==> config.mk <==
export PLATFORM = ihp-sg13g2
export DESIGN_NAME = ir_key_events
export DESIGN_NICKNAME = d
export VERILOG_FILES = /design/src/rtl/ir_pkg.sv /design/src/rtl/ir_evt_fifo.sv /design/src/rtl/ir_key_events.sv
export SDC_FILE = /design/constraint.sdc
export NUM_CORES = 1
export LEC_CHECK = 0
export ABC_AREA = 1
export BUFFER_PORTS_ARGS = -buffer_cell sg13g2_buf_2
export CAP_MARGIN = 20
export CORE_ASPECT_RATIO = 2
export CORE_MARGIN = 20
export CORE_UTILIZATION = 49
export CTS_CLUSTER_SIZE = 5
export DETAILED_ROUTE_END_ITERATION = 8
export GPL_ROUTABILITY_DRIVEN = 0
export PLACE_DENSITY = 0.64
export SYNTH_ARGS = -nofsm -noshare
export SYNTH_HDL_FRONTEND = slang
export SYNTH_SLANG_ARGS = --single-unit
export TNS_END_PERCENT = 20
==> constraint.sdc <==
create_clock -name clk -period 2.05 [get_ports clk]
set_clock_uncertainty 0.2 [all_clocks]
set_input_delay 0.205 -clock clk [delete_from_list [all_inputs] [get_ports clk]]
set_output_delay 0.205 -clock clk [all_outputs]
set_load 0.05 [all_outputs]
==> src/rtl/ir_pkg.sv <==
// rtl/ir_pkg.sv - shared event codes, FSM state encoding and event packing for the IR key event block
package ir_pkg;

    localparam int EVT_W = 10;

    localparam logic [1:0] EVT_PRESS   = 2'd0;
    localparam logic [1:0] EVT_REPEAT  = 2'd1;
    localparam logic [1:0] EVT_RELEASE = 2'd2;

    typedef enum logic [1:0] {
        IDLE     = 2'd0,
        HOLD_DLY = 2'd1,
        HOLD_RPT = 2'd2,
        SWITCH   = 2'd3
    } state_t;

    // Event word layout: {type[1:0], code[7:0]}
    function automatic logic [EVT_W-1:0] mk_evt(input logic [1:0] evt_type, input logic [7:0] code);
        return {evt_type, code};
    endfunction

endpackage

==> src/rtl/ir_evt_fifo.sv <==
// rtl/ir_evt_fifo.sv - generic show-ahead synchronous FIFO with count, full and empty
module ir_evt_fifo #(
    parameter int WIDTH = 10,
    parameter int DEPTH = 4
) (
    input  logic                     clk,
    input  logic                     reset,
    input  logic                     i_push,
    input  logic [WIDTH-1:0]         i_data,
    input  logic                     i_pop,
    output logic [WIDTH-1:0]         o_data,
    output logic [$clog2(DEPTH):0]   o_count,
    output logic                     o_full,
    output logic                     o_empty
);
    localparam int AW = $clog2(DEPTH);
    localparam int CW = AW + 1;

    logic [WIDTH-1:0] r_mem [DEPTH];
    logic [AW-1:0]    r_wr;
    logic [AW-1:0]    r_rd;
    logic [CW-1:0]    r_count;
    logic             w_pop_ok;
    logic             w_push_ok;

    assign o_empty   = (r_count == '0);
    assign o_full    = (r_count == CW'(DEPTH));
    assign o_count   = r_count;
    assign o_data    = r_mem[r_rd];
    assign w_pop_ok  = i_pop && !o_empty;
    // A full FIFO still takes a write when the head leaves in the same cycle
    assign w_push_ok = i_push && (!o_full || w_pop_ok);

    always_ff @(posedge clk) begin
        if (reset) begin
            r_wr    <= '0;
            r_rd    <= '0;
            r_count <= '0;
        end else begin
            if (w_push_ok) r_wr <= r_wr + AW'(1);
            if (w_pop_ok)  r_rd <= r_rd + AW'(1);
            case ({w_push_ok, w_pop_ok})
                2'b10:   r_count <= r_count + CW'(1);
                2'b01:   r_count <= r_count - CW'(1);
                default: r_count <= r_count;
            endcase
        end
    end

    always_ff @(posedge clk) begin
        if (w_push_ok) r_mem[r_wr] <= i_data;
    end

endmodule

==> src/rtl/ir_key_events.sv <==
// rtl/ir_key_events.sv - turns repeated IR command frames into PRESS/REPEAT/RELEASE key events
module ir_key_events
    import ir_pkg::*;
#(
    parameter int CLK_HZ          = 50000000,
    parameter int RELEASE_MS      = 150,
    parameter int REPEAT_DELAY_MS = 500,
    parameter int REPEAT_RATE_MS  = 100,
    parameter int FIFO_DEPTH      = 4
) (
    input  logic                          clk,
    input  logic                          reset,
    input  logic [7:0]                    ir_cmd,
    input  logic                          ir_cmd_ready,
    output logic                          evt_valid,
    input  logic                          evt_ready,
    output logic [7:0]                    evt_code,
    output logic [1:0]                    evt_type,
    output logic                          key_down,
    output logic [7:0]                    key_code,
    output logic                          evt_dropped,
    output logic [$clog2(FIFO_DEPTH):0]   fifo_count
);
    localparam int DIV = CLK_HZ / 1000;
    localparam int PW  = (DIV > 1) ? $clog2(DIV) : 1;
    localparam int CW  = $clog2(FIFO_DEPTH) + 1;

    state_t           r_state;
    state_t           w_state_nxt;
    logic [PW-1:0]    r_pre;
    logic             w_tick;
    logic [15:0]      r_rel_t;
    logic [15:0]      r_rep_t;
    logic             w_rel_exp;
    logic             w_rep_exp;
    logic             w_same;
    logic [7:0]       r_key_code;
    logic [7:0]       r_new_code;
    logic             r_key_down;
    logic             r_dropped;

    logic             w_push;
    logic [EVT_W-1:0] w_push_evt;
    logic             w_load_both;
    logic             w_load_rel;
    logic             w_load_rate;
    logic             w_clear_t;
    logic             w_key_we;
    logic [7:0]       w_key_d;
    logic             w_new_we;
    logic             w_down_set;
    logic             w_down_clr;

    logic             w_pop;
    logic             w_full;
    logic             w_empty;
    logic [EVT_W-1:0] w_head;
    logic [CW-1:0]    w_count;

    assign w_tick    = (r_pre == PW'(DIV - 1));
    assign w_rel_exp = w_tick && (r_rel_t == 16'd1);
    assign w_rep_exp = w_tick && (r_rep_t == 16'd1);
    assign w_same    = (ir_cmd == r_key_code);

    always_ff @(posedge clk) begin
        if (reset || w_tick) r_pre <= '0;
        else                 r_pre <= r_pre + PW'(1);
    end

    always_ff @(posedge clk) begin
        if (reset) r_state <= IDLE;
        else       r_state <= w_state_nxt;
    end

    always_comb begin
        w_state_nxt = r_state;
        case (r_state)
            IDLE: begin
                if (ir_cmd_ready) w_state_nxt = HOLD_DLY;
            end
            HOLD_DLY, HOLD_RPT: begin
                if (ir_cmd_ready) begin
                    if (!w_same) w_state_nxt = SWITCH;
                end else if (w_rel_exp) begin
                    w_state_nxt = IDLE;
                end else if (w_rep_exp) begin
                    w_state_nxt = HOLD_RPT;
                end
            end
            SWITCH:  w_state_nxt = HOLD_DLY;
            default: w_state_nxt = IDLE;
        endcase
    end

    // Losing expiries simply fall through here and are not remembered
    always_comb begin
        w_push      = 1'b0;
        w_push_evt  = '0;
        w_load_both = 1'b0;
        w_load_rel  = 1'b0;
        w_load_rate = 1'b0;
        w_clear_t   = 1'b0;
        w_key_we    = 1'b0;
        w_key_d     = ir_cmd;
        w_new_we    = 1'b0;
        w_down_set  = 1'b0;
        w_down_clr  = 1'b0;
        case (r_state)
            IDLE: begin
                if (ir_cmd_ready) begin
                    w_push      = 1'b1;
                    w_push_evt  = mk_evt(EVT_PRESS, ir_cmd);
                    w_load_both = 1'b1;
                    w_key_we    = 1'b1;
                    w_down_set  = 1'b1;
                end
            end
            HOLD_DLY, HOLD_RPT: begin
                if (ir_cmd_ready) begin
                    if (w_same) begin
                        w_load_rel = 1'b1;
                    end else begin
                        w_push     = 1'b1;
                        w_push_evt = mk_evt(EVT_RELEASE, r_key_code);
                        w_new_we   = 1'b1;
                    end
                end else if (w_rel_exp) begin
                    w_push     = 1'b1;
                    w_push_evt = mk_evt(EVT_RELEASE, r_key_code);
                    w_down_clr = 1'b1;
                    w_clear_t  = 1'b1;
                end else if (w_rep_exp) begin
                    w_push      = 1'b1;
                    w_push_evt  = mk_evt(EVT_REPEAT, r_key_code);
                    w_load_rate = 1'b1;
                end
            end
            SWITCH: begin
                w_push      = 1'b1;
                w_push_evt  = mk_evt(EVT_PRESS, r_new_code);
                w_load_both = 1'b1;
                w_key_we    = 1'b1;
                w_key_d     = r_new_code;
            end
            default: ;
        endcase
    end

    always_ff @(posedge clk) begin
        if (reset) begin
            r_rel_t <= '0;
            r_rep_t <= '0;
        end else begin
            if (w_load_both || w_load_rel)     r_rel_t <= 16'(RELEASE_MS);
            else if (w_clear_t)                r_rel_t <= '0;
            else if (w_tick && r_rel_t != '0)  r_rel_t <= r_rel_t - 16'd1;

            if (w_load_both)                   r_rep_t <= 16'(REPEAT_DELAY_MS);
            else if (w_load_rate)              r_rep_t <= 16'(REPEAT_RATE_MS);
            else if (w_clear_t)                r_rep_t <= '0;
            else if (w_tick && r_rep_t != '0)  r_rep_t <= r_rep_t - 16'd1;
        end
    end

    always_ff @(posedge clk) begin
        if (reset) begin
            r_key_code <= '0;
            r_new_code <= '0;
            r_key_down <= 1'b0;
            r_dropped  <= 1'b0;
        end else begin
            if (w_key_we) r_key_code <= w_key_d;
            if (w_new_we) r_new_code <= ir_cmd;
            if (w_down_set)      r_key_down <= 1'b1;
            else if (w_down_clr) r_key_down <= 1'b0;
            r_dropped <= w_push && w_full && !w_pop;
        end
    end

    ir_evt_fifo #(
        .WIDTH (EVT_W),
        .DEPTH (FIFO_DEPTH)
    ) u_fifo (
        .clk     (clk),
        .reset   (reset),
        .i_push  (w_push),
        .i_data  (w_push_evt),
        .i_pop   (w_pop),
        .o_data  (w_head),
        .o_count (w_count),
        .o_full  (w_full),
        .o_empty (w_empty)
    );

    assign evt_valid   = !w_empty;
    assign w_pop       = evt_valid && evt_ready;
    assign evt_code    = evt_valid ? w_head[7:0] : 8'd0;
    assign evt_type    = evt_valid ? w_head[9:8] : 2'd0;
    assign key_down    = r_key_down;
    assign key_code    = r_key_code;
    assign evt_dropped = r_dropped;
    assign fifo_count  = w_count;

endmodule
==> results of run 1 <==
[critical path, cell delays in order, from the launching register on]
cell	delay, ps
sg13g2_dfrbpq_1	190
sg13g2_nand2_1	70
sg13g2_inv_4	50
sg13g2_nor2_2	90
sg13g2_nand2_1	150
sg13g2_nor2_1	150
sg13g2_nand2b_1	120
sg13g2_nand4_1	90
sg13g2_nand2_2	80
sg13g2_nor2b_2	100
sg13g2_nand2_1	190
sg13g2_buf_1	170
sg13g2_nor2_1	80
sg13g2_a21oi_1	50
[final cells by class]
type	instances	area [sq um]
multi-input cells	482	4490
fillers	1162	7900
tie cells	117	849
repair buffers	94	889
inverters	95	530
clock inverters	11	59.9
flip-flops and latches	117	5730
clock buffers	49	1500
[repair_timing]
item | CTS | global route
setup buffers | 0 | 5
setup endpoints to repair | 0 | 28
gates resized for setup | 0 | 4
hold endpoints to repair | 31 | 0
hold buffers | 12 | 0
[registers in the layout, summed over array words and instances, names as in the netlist, named ones only]
| signal | count |
|---|---|
| u_fifo.r_mem | 40 |
| r_pre | 16 |
| r_rel_t | 16 |
| r_rep_t | 16 |
| key_code | 8 |
| r_new_code | 8 |
| u_fifo.o_count | 3 |
| r_state | 2 |
| u_fifo.r_rd | 2 |
| u_fifo.r_wr | 2 |
| evt_dropped | 1 |
| key_down | 1 |
[stage by stage]
stage	setup TNS, ps	utilization, %	instance area [sq um]	hold WS, ps	setup WS [ps]
2_1_floorplan	0	-	11800	57.9	270
3_3_place_gp	0	55.7	12200	68.3	116
3_5_place_dp	0	55.7	12200	74.3	106
4_1_cts	0	63.8	14000	81.6	58.5
5_1_grt	-17.1	64.0	14100	96.4	-17.1
6_report	0	64.0	14100	85.0	149
[cell usage after synthesis, types with 2 or more instances]
cell	count	share of area, %
sg13g2_nor3_1	28	2.3
sg13g2_a22oi_1	9	0.89
sg13g2_inv_1	92	4.6
sg13g2_xnor2_1	15	2.0
sg13g2_nor2_1	88	5.8
sg13g2_nand4_1	3	0.30
sg13g2_buf_4	4	0.53
sg13g2_nand3b_1	3	0.35
sg13g2_nor3_2	6	0.89
sg13g2_nor2_2	11	1.1
sg13g2_nand2b_2	2	0.26
sg13g2_mux2_1	19	3.1
sg13g2_nor2b_1	6	0.49
sg13g2_nand2_2	11	1.1
sg13g2_dfrbpq_1	117	52
sg13g2_nand2_1	87	5.7
sg13g2_buf_1	14	0.92
sg13g2_buf_8	2	0.43
sg13g2_buf_2	4	0.33
sg13g2_nor2b_2	2	0.23
sg13g2_inv_4	2	0.20
sg13g2_nand3_1	19	1.6
sg13g2_a221oi_1	3	0.40
sg13g2_a21oi_1	92	7.6
sg13g2_o21ai_1	61	5.0
sg13g2_nand2b_1	11	0.91
[worst max-delay path by stage]
| stage | depth (start not counted) | slack (ps) | endpoint |
|---|---|---|---|
| finish | 13 | 150 | u_fifo.r_mem[1][3] |
| global route | 16 | -20 | u_fifo.o_count[2] |
| CTS | 14 | 60 | u_fifo.o_count[2] |
| detailed placement | 13 | 110 | u_fifo.o_count[2] |
| global placement | 13 | 120 | u_fifo.o_count[2] |
| floorplan | 14 | 270 | u_fifo.o_count[2] |
[power by group through the flow]
stage                     clock network (mW)  registers (mW)  logic, mW
after floorplan                            0            3.89       1.08
after CTS                               3.27            3.86       1.56
final                                   3.24            3.86       1.56
after global placement                     0            3.87       1.49
after detailed placement                   0            3.88       1.53
after global routing                    3.38            3.89       1.74
[routing by layer]
| metal | routed length, um | GRT usage, % | vias to the layer above |
|---|---|---|---|
| Metal2 | 13100 | 25.2 | 2296 |
| Metal1 | - | - | 2821 |
| Metal4 | 1210 | 0.626 | 0 |
| Metal3 | 6790 | 9.15 | 137 |
| Metal5 | 0 | 0 | - |
[kinds of logic (layout without fill, tap and decap cells)]
group           count (synthesis)  in the layout
simple gates                  281            281
buf+inv                       119            249
compound gates                166            166
xor+xnor                       16             16
other cells                     1            117
flops                         117            117
mux                            19             19
==> reports/qor_table.md, run 1 <==
| Metric | Value |
|:---|:---|
| Status | complete, but fails checks |
| Transition time of the tightest slew-check pin | 297 ps |
| Total internal power | 6.57 mW |
| Vias in the first global route | 5163 |
| Clock-pin slew of the registers on the worst-case setup and hold paths | 20 ps |
| Ratio of cells with drive above 1 in the final layout | 13.7% |
| Worst IR Drop VDD | 10.4 mV |
| Die Width | 146 um |
| Max Freq | 526 MHz |
| Tmin final | 1900 ps |
| Mean routed wirelength per cell | 21.9 um |
| Path type of the worst min-delay path | reg2reg |
| Leakage | 573 nW |
| Number of standard cells after synthesis | 719 |
| Power share of the clock group | 37.4% |
| Number of hold violations in the final report | 0 |
| Relative contribution of combinational cells to total power | 18.1% |
| Initial antenna violation count | 0 |
| Cell total after placement | 888 |
| Critical path endpoint category | flip-flop |
| Portion of total power attributed to sequential cells | 44.5% |
| Pwr/cell area | 616 nW/um^2 |
| Top library cells by usage in the layout, fill and taps aside | 117 x sg13g2_dfrbpq_1, 117 x sg13g2_tiehi, 103 x sg13g2_inv_1 |
| Worst-skew pair later-pin latency | 370 ps |
| Max_cap viols | 0 |
| Final worst-path cycle share | 92.7% |
| DRC violations left | 0 |
| Number of max-fanout violations in the final report | 1 |
| H-Tree Level Count | 5 |
| Switching power summed over all nets | 2.09 mW |
| Initial core utilization | 50.1% |
| Main flop type after synthesis | sg13g2_dfrbpq_1 |
| Capturing point of the worst reg2reg path | u_fifo.r_mem[1][3] |
| Number of detailed-routing iterations run before antenna repair | 4 |
| Final net count | 968 |
| Site row count | 55 |
| P&R area growth vs syn | 27.8% |
| TritonCTS clock tree | done |
| Number of distinct standard cells referenced by the synthesized netlist | 34 |
| Depth of the worst register-to-register path | 13 |
| Register bit count reported by yosys | 117 |
| Post-synthesis xor/xnor area fraction | 2.11% |
| Final wirelength | 21.2 mm |
| Setup-failing EPs final | 0 |
| Floorplan die area | 36800 sq um |
| Antenna diodes | 0 |
| Fraction of power spent switching nets | 24.1% |
| Startpoint class of the critical path | flip-flop |
| Crit path kind | reg2reg |
| Worst endpoint required time | 2090 ps |
| Violations in the final reports | max-fanout violations |
| Critical Path Fanout Max | 6 |
| Complex-gate fraction of the synthesized area | 14.0% |
| Port bufs | 35 |
| Via density per instance | 5.44 |
| Num tapcells | 0 |
| Multiplexer share of the synthesized area | 3.13% |
| Via count of the routed design | 5254 |
| Min-Delay Path Depth | 1 |
| Hold path startpoint | r_pre[0] |
| Wire length of the first global-routing pass | 33.5 mm |
| Clk sinks | 117 |
| Pins Over Slew Limit | 0 |
| HPWL Detailed | 16.4 mm |
| Syn Area/Cell | 15.3 sq um |
| Core Box Area | 22000 sq um |
| Largest net degree at the start of global routing | 17 |
| Post-synthesis instance area | 11000 sq um |
| Combinational family with the most area after synthesis | simple AND/OR/NAND/NOR gates |
| Hold EP | r_pre[0] |
| Number of standard cells in the layout, taps in and fillers out | 965 |
| Antenna viol nets, final | 0 |
| Synthesis Warnings | 1 |
| WP data arrival | 1940 ps |
| Vertical die dimension | 252 um |
| Total power of the final layout | 8.66 mW |
| Worst slew slack as a fraction of its limit | 88.2% |
| GR Util All Layers | 8.16% |
| Clock Tree Root | sg13g2_buf_8 |
| I/O pin cnt | 36 |
| Clk buf depth | 3 |
| R2R Setup Slk | 150 ps |
| Sequential fraction of the synthesis area | 52.1% |
| Cts bufs inserted | 49 |
| Total global routing overflow | 0 |
| Worst setup path start | r_state[1] |
| Startpoint of the worst register-to-register path | r_state[1] |
| Area share of and/or/nand/nor cells after synthesis | 21.5% |
| Detailed router's first-iteration violation count | 341 |
Note: power is estimated with default switching activity, not from simulation.
==> run 2: changes to the inputs <==
--- a/config.mk
+++ b/config.mk
@@ -9,12 +9,13 @@
 export BUFFER_PORTS_ARGS = -buffer_cell sg13g2_buf_2
 export CAP_MARGIN = 20
 export CORE_ASPECT_RATIO = 2
-export CORE_MARGIN = 20
+export CORE_MARGIN = 18
 export CORE_UTILIZATION = 49
 export CTS_CLUSTER_SIZE = 5
 export DETAILED_ROUTE_END_ITERATION = 8
 export GPL_ROUTABILITY_DRIVEN = 0
 export PLACE_DENSITY = 0.64
+export REMOVE_ABC_BUFFERS = 1
 export SYNTH_ARGS = -nofsm -noshare
 export SYNTH_HDL_FRONTEND = slang
 export SYNTH_SLANG_ARGS = --single-unit
==> run 2 against run 1 <==
Net effect: sequential cell count unchanged; cell count decreased by 0.10%; critical path depth increased by 1; first-iteration DRC count decreased by 7.3%; register-to-register slack improved by 60 ps; largest cell class unchanged; die area decreased by 4.3%; count of clock-buffer cells in the layout unchanged; utilization increased by 0.11 points; worst hold slack got worse by 6.9 ps; clock power about the same; power increased by 0.14%; the flow still finishes with violations (max-fanout violations); via count increased by 0.63%.
==> reports/qor_table.md, run 2 (synthesis results as in run 1) <==
| Metric | Value | Delta |
|:---|:---|:---|
| Resized Gates After CTS | 0 | unchanged |
| Antenna diodes | 0 | unchanged |
| Total global routing overflow | 0 | unchanged |
| Via count of the routed design | 5287 | +0.63% |
| Cell-by-cell listing of the critical path | dlygate4sd3_1, buf_2, xnor2_1, nand2_1, nor2_1, nand2_1, nand2_1, inv_1, nor3_2, nand3_1, nand2_2, nand2_1, nand2_1, nor2b_1 |  |
| Initial antenna violation count | 0 | unchanged |
| Ratio of cells with drive above 1 in the final layout | 13.6% | -0.090 points |
| I/O pin cnt | 36 | unchanged |
| Cell total after placement | 892 | +0.45% |
| Num tapcells | 0 | unchanged |
| Number of hold violations in the final report | 0 | unchanged |
| HPWL Detailed | 16.2 mm | -1.4% |
| Slowest cell delay on critical path | 370 ps | +180 ps |
| Worst slew slack as a fraction of its limit | 84.9% | -3.3 points |
| Portion of total power attributed to sequential cells | 44.5% | about the same |
| Flip-flop count of the largest register after layout | 40 | unchanged |
| Clk sinks | 117 | unchanged |
| Via density per instance | 5.48 | +0.73% |
| Number of standard cells in the layout, taps in and fillers out | 964 | -0.10% |
| Transition time of the tightest slew-check pin | 379 ps | +82.1 ps |
| Cell with the most instances on the worst path | sg13g2_nand2_1 |  |
| Status | complete, but fails checks |  |
| Vertical die dimension | 248 um | -1.6% |
| WP data arrival | 1920 ps | -20 ps |
| Total power of the final layout | 8.68 mW | +0.14% |
| Total internal power | 6.58 mW | +0.18% |
| TritonCTS clock tree | done |  |
| Antenna viol nets, final | 0 | unchanged |
| Critical Path Fanout Max | 6 | unchanged |
| Crit path kind | in2reg |  |
| Startpoint class of the critical path | input port |  |
| Register ranked first by flip-flop count | u_fifo.r_mem |  |
| Path type of the worst min-delay path | reg2reg |  |
| Critical path endpoint category | flip-flop |  |
| Wire length of the first global-routing pass | 33.3 mm | -0.56% |
| Setup-failing EPs final | 0 | unchanged |
| Placement-stage cell area | 12300 sq um | +0.68% |
| Leakage | 574 nW | about the same |
| Worst IR Drop VDD | 9.77 mV | -5.7% |
| Cell with the largest stage delay on the worst path | sg13g2_dlygate4sd3_1 |  |
| Detailed router's first-iteration violation count | 316 | -7.3% |
| Max Freq | 530 MHz | +0.77% |
| Worst path top cell family by delay | simple AND/OR/NAND/NOR gates |  |
| Pins Over Slew Limit | 0 | unchanged |
| Buf+Inv Stages, Crit Path | 3 | +1 |
| Violations in the final reports | max-fanout violations |  |
| Area of all placed cells without fillers | 14100 sq um | +0.17% |
| Number of max-fanout violations in the final report | 1 | unchanged |
| DRC violations left | 0 | unchanged |
| Final worst-path cycle share | 92.0% | -0.71 points |
| Cts bufs inserted | 49 | unchanged |
| Clock Tree Root | sg13g2_buf_8 |  |
| Top library cells by usage in the layout, fill and taps aside | 117 x sg13g2_dfrbpq_1, 117 x sg13g2_tiehi, 103 x sg13g2_inv_1 |  |
| Worst endpoint required time | 2090 ps | about the same |
| Site row count | 55 | unchanged |
| Worst-skew pair later-pin latency | 360 ps | about the same |
| Max_cap viols | 0 | unchanged |
| P&R area growth vs syn | 28.0% |  |
| Worst slack at placement | 95.7 ps | -10.4 ps |
| Clock-pin slew of the registers on the worst-case setup and hold paths | 20 ps | about the same |
| Port bufs | 35 | unchanged |
| Final wirelength | 20.8 mm | -1.8% |
| Pwr/cell area | 616 nW/um^2 | about the same |
| Utilization after layout | 64.1% | +0.11 points |
| Min setup slack post-route | 164 ps | +14.5 ps |
| RSZ-0062 raised after global routing | no |  |
| Die Width | 142 um | -2.7% |
| Switching power summed over all nets | 2.09 mW | about the same |
| Mean routed wirelength per cell | 21.5 um | -1.7% |
| Core Box Area | 22000 sq um | unchanged |
| Vias in the first global route | 5144 | -0.37% |
| Relative contribution of combinational cells to total power | 18.3% | +0.2 points |
| GR Util All Layers | 8.38% | +0.22 points |
| Floorplan die area | 35200 sq um | -4.3% |
| H-Tree Level Count | 5 | unchanged |
| Power share of the clock group | 37.2% | -0.2 points |
| Final net count | 967 | -0.10% |
| Clk buf depth | 3 | unchanged |
| Largest net degree at the start of global routing | 17 | unchanged |
| Fraction of power spent switching nets | 24.1% | -0.030 points |
| Number of detailed-routing iterations run before antenna repair | 5 | +1 |
| Initial core utilization | 50.1% | unchanged |
| Tmin final | 1890 ps | -14.5 ps |
## run 2: cell types whose count changed in the layout (fill, tap and decap cells not counted), sizes merged
cell         delta
dlygate4sd3     -1
## run 2: worst register-to-register path, delay by kind of cell, from the launching register on
| kind | cells | stage delay (ps) |
|---|---|---|
| AOI/OAI and AO/OA | 1 | 50 |
| buffers and inverters | 3 | 380 |
| DFF | 1 | 220 |
| and+or+nand+nor | 10 | 850 |
## run 2: power by group through the flow
stage	clock (mW)	sequential [mW]	combinational (mW)
finish	3.23	3.86	1.58
CTS	3.25	3.86	1.58
floorplan	0	3.91	1.01
global placement	0	3.87	1.53
detailed placement	0	3.88	1.56
global route	3.38	3.89	1.75
## run 2: final timing paths
check / start / endpoint / slack (ps) / cells after the start
worst max-delay path: ir_cmd[7] / u_fifo.o_count[2] / 160 / 14
worst min-delay path: r_pre[0] / r_pre[0] / 80 / 1
worst max register to register: r_rel_t[0] / u_fifo.r_mem[2][1] / 210 / 14
worst min register to register: r_pre[0] / r_pre[0] / 80 / 1
## run 2: layout make-up
type,count,area (sq um)
clock inverters,11,59.9
fillers,1147,7870
multi-input cells,482,4490
tie cells,117,849
inverters,95,530
clock buffers,49,1500
repair buffers,93,916
flip-flops and latches,117,5730
## run 2: timing repair
item	4_1_cts	5_1_grt
setup buffers	0	1
hold endpoints to repair	25	0
endpoints found under the setup margin	0	36
hold buffers	11	0
## run 2: stage by stage
step / setup TNS (ps) / hold WS (ps)
2_1_floorplan: -3950 / 57.7
3_5_place_dp: 0 / 73.4
5_1_grt: 0 / 99.5
4_1_cts: 0 / 79.9
6_report: 0 / 78.2
3_3_place_gp: 0 / 72.8
## run 2: routing by layer
| metal | wire length (um) | GRT usage [%] |
|---|---|---|
| Metal5 | 13 | 0 |
| Metal4 | 804 | 0.167 |
| Metal3 | 6790 | 9.84 |
| Metal2 | 13200 | 25.1 |
==> run 3: changes to the inputs <==
--- a/config.mk
+++ b/config.mk
@@ -10,11 +10,11 @@
 export CAP_MARGIN = 20
 export CORE_ASPECT_RATIO = 2
 export CORE_MARGIN = 18
-export CORE_UTILIZATION = 49
+export CORE_UTILIZATION = 35
 export CTS_CLUSTER_SIZE = 5
 export DETAILED_ROUTE_END_ITERATION = 8
 export GPL_ROUTABILITY_DRIVEN = 0
-export PLACE_DENSITY = 0.64
+export PLACE_DENSITY = 0.48
 export REMOVE_ABC_BUFFERS = 1
 export SYNTH_ARGS = -nofsm -noshare
 export SYNTH_HDL_FRONTEND = slang
==> run 3 against run 2 <==
Net effect: the flow still finishes with violations (max-fanout violations); utilization fell by 19 points; critical path depth shrank 1; cell count is 0.31% higher; sequential cell count unchanged; fmax hardly changed; non-clock buffer count is 3 higher; via count shrank 1.6%; routed wire length is 4.2% higher; worst hold slack got worse by 17 ps; sequential power about the same; setup slack lost 0.63 ps; critical endpoint is now u_fifo.r_mem[3][3]; largest cell class unchanged; largest power group unchanged.
==> reports/qor_table.md, run 3 (synthesis results as in run 1) <==
| Metric | Value | Delta |
|:---|:---|:---|
| Antenna viol nets, final | 0 | unchanged |
| Max_cap viols | 0 | unchanged |
| Filler Cell Count | 1927 | +68% |
| Number of hold violations in the final report | 0 | unchanged |
| Total power of the final layout | 8.68 mW | about the same |
| Initial antenna violation count | 0 | unchanged |
| Critical path endpoint category | flip-flop |  |
| Vertical die dimension | 287 um | +16% |
| Num tapcells | 0 | unchanged |
| GR Util All Layers | 6.61% | -1.8 points |
| Cell total after placement | 895 | +0.34% |
| Routing usage on Metal3 | 7.88% | -2.0 points |
| Site row count | 66 | +20% |
| Fraction of Metal2 tracks used by global routing | 19.9% | -5.3 points |
| Path type of the worst min-delay path | reg2reg |  |
| Leakage | 1130 nW | +97% |
| Multi-input combinational cell area | 4510 sq um | +0.36% |
| Detailed router's first-iteration violation count | 213 | -33% |
| Floorplan die area | 46300 sq um | +31% |
| Most utilized layer in the global route result | Metal2 |  |
| Worst-skew pair later-pin latency | 370 ps | about the same |
| Worst endpoint required time | 2090 ps | about the same |
| Clock Tree Root | sg13g2_buf_8 |  |
| P&R area growth vs syn | 28.3% |  |
| TritonCTS clock tree | done |  |
| Cts bufs inserted | 49 | unchanged |
| Port bufs | 35 | unchanged |
| Crit path kind | reg2reg |  |
| Tmin final | 1890 ps | +0.635 ps |
| Clk sinks | 117 | unchanged |
| Number of max-fanout violations in the final report | 1 | unchanged |
| Worst slew slack as a fraction of its limit | 85.2% | +0.33 points |
| Number of detailed-routing iterations run before antenna repair | 4 | -1 |
| Status | complete, but fails checks |  |
| Pins Over Slew Limit | 0 | unchanged |
| Antenna diodes | 0 | unchanged |
| Register ranked first by flip-flop count | u_fifo.r_mem |  |
| Clk buf depth | 3 | unchanged |
| Final worst-path cycle share | 92.1% | about the same |
| Flip-flop count of the largest register after layout | 40 | unchanged |
| Transition time of the tightest slew-check pin | 371 ps | -8.39 ps |
| Most common cell after layout, fill and taps aside | sg13g2_tiehi |  |
| Metal4 Track Usage GR | 0.227% | +0.060 points |
| Initial core utilization | 35.3% | -15 points |
| Wire length of the first global-routing pass | 34.2 mm | +2.6% |
| DRC violations left | 0 | unchanged |
| Startpoint class of the critical path | flip-flop |  |
| Number of standard cells in the layout, taps in and fillers out | 967 | +0.31% |
| Via count of the routed design | 5202 | -1.6% |
| Critical Path Fanout Max | 8 | +2 |
| Final net count | 970 | +0.31% |
| Max Freq | 530 MHz | about the same |
| Total global routing overflow | 0 | unchanged |
| Worst IR Drop VDD | 10.2 mV | +4.0% |
| Setup-failing EPs final | 0 | unchanged |
| RSZ-0062 raised after global routing | yes |  |
| Mean routed wirelength per cell | 22.4 um | +3.9% |
| H-Tree Level Count | 5 | unchanged |
| Core Box Area | 31100 sq um | +42% |
| Top library cells by usage in the layout, fill and taps aside | 117 x sg13g2_tiehi, 116 x sg13g2_dfrbpq_1, 102 x sg13g2_inv_1 |  |
| Via density per instance | 5.38 | -1.9% |
| Clock-pin slew of the registers on the worst-case setup and hold paths | 20 ps | about the same |
| Pwr/cell area | 615 nW/um^2 | -0.17% |
| Vias in the first global route | 5184 | +0.78% |
| Ratio of cells with drive above 1 in the final layout | 14.2% | +0.58 points |
| Area taken by flip-flops and latches | 5730 sq um | about the same |
| Largest net degree at the start of global routing | 17 | unchanged |
| Die Width | 161 um | +14% |
| I/O pin cnt | 36 | unchanged |
| Final wirelength | 21.6 mm | +4.2% |
| Post CTS Setup Buffer Count | 0 | unchanged |
| Violations in the final reports | max-fanout violations |  |
| WP data arrival | 1930 ps | about the same |
| HPWL Detailed | 17.0 mm | +5.4% |
run 3: path summary, 6_finish.rpt:
check	startpoint	to	slack, ps	cells past startpoint
setup / recovery	r_rel_t[0]	u_fifo.r_mem[3][3]	160	13
hold / removal	r_pre[0]	r_pre[0]	60	1
setup reg to reg	r_rel_t[0]	u_fifo.r_mem[3][3]	160	13
hold reg to reg	r_pre[0]	r_pre[0]	60	1
run 3: critical path, stage by stage, from the launching register on:
cell and delay, ps:
sg13g2_dfrbpq_1 230, sg13g2_inv_1 80, sg13g2_nor2_1 60, sg13g2_nand2_1 50, sg13g2_nor2_1 140, sg13g2_nand3_1 150
sg13g2_nor2_2 90, sg13g2_nand2_2 60, sg13g2_nand4_1 70, sg13g2_nand2_2 80, sg13g2_nor2b_2 110, sg13g2_nand2_2 160
sg13g2_buf_8 140, sg13g2_mux2_1 140
run 3: power by group:
| part | internal (mW) | total, mW | switching, mW |
|---|---|---|---|
| registers | 3.70 | 3.86 | 0.159 |
| logic | 0.555 | 1.58 | 1.02 |
| clock network | 2.32 | 3.25 | 0.921 |
| total | 6.58 | 8.68 | 2.10 |
run 3: what timing repair did:
action | 4_1_cts | 5_1_grt
hold endpoints to repair | 26 | 0
hold buffers | 12 | 0
setup endpoints to repair | 0 | 12
gates resized for setup | 0 | 6
run 3: layout make-up:
cell class | instances | share of cell area, %
flip-flops and latches | 117 | 40.6
multi-input cells | 482 | 31.9
clock buffers | 49 | 10.7
repair buffers | 96 | 6.61
tie cells | 117 | 6.02
inverters | 95 | 3.77
clock inverters | 11 | 0.424
run 3: through the flow:
step | hold slack, ps | worst slack (ps) | TNS, ps | util, % | cell area [sq um]
6_report | 61.1 | 163 | 0 | 45.3 | 14100
5_1_grt | 68.2 | -9.08 | -15.3 | 45.3 | 14100
4_1_cts | 77.9 | 91.8 | 0 | 45.3 | 14100
3_5_place_dp | 70.7 | 101 | 0 | 39.6 | 12300
3_3_place_gp | 68.5 | 151 | 0 | 39.6 | 12300
2_1_floorplan | 57.7 | -226 | -3950 | - | 11600
run 3: metal layers:
layer   part of all wire (%)  wire, um
Metal2                    64     13800
Metal3                    33      7110
Metal4                   3.2       690
Metal5                     0         0
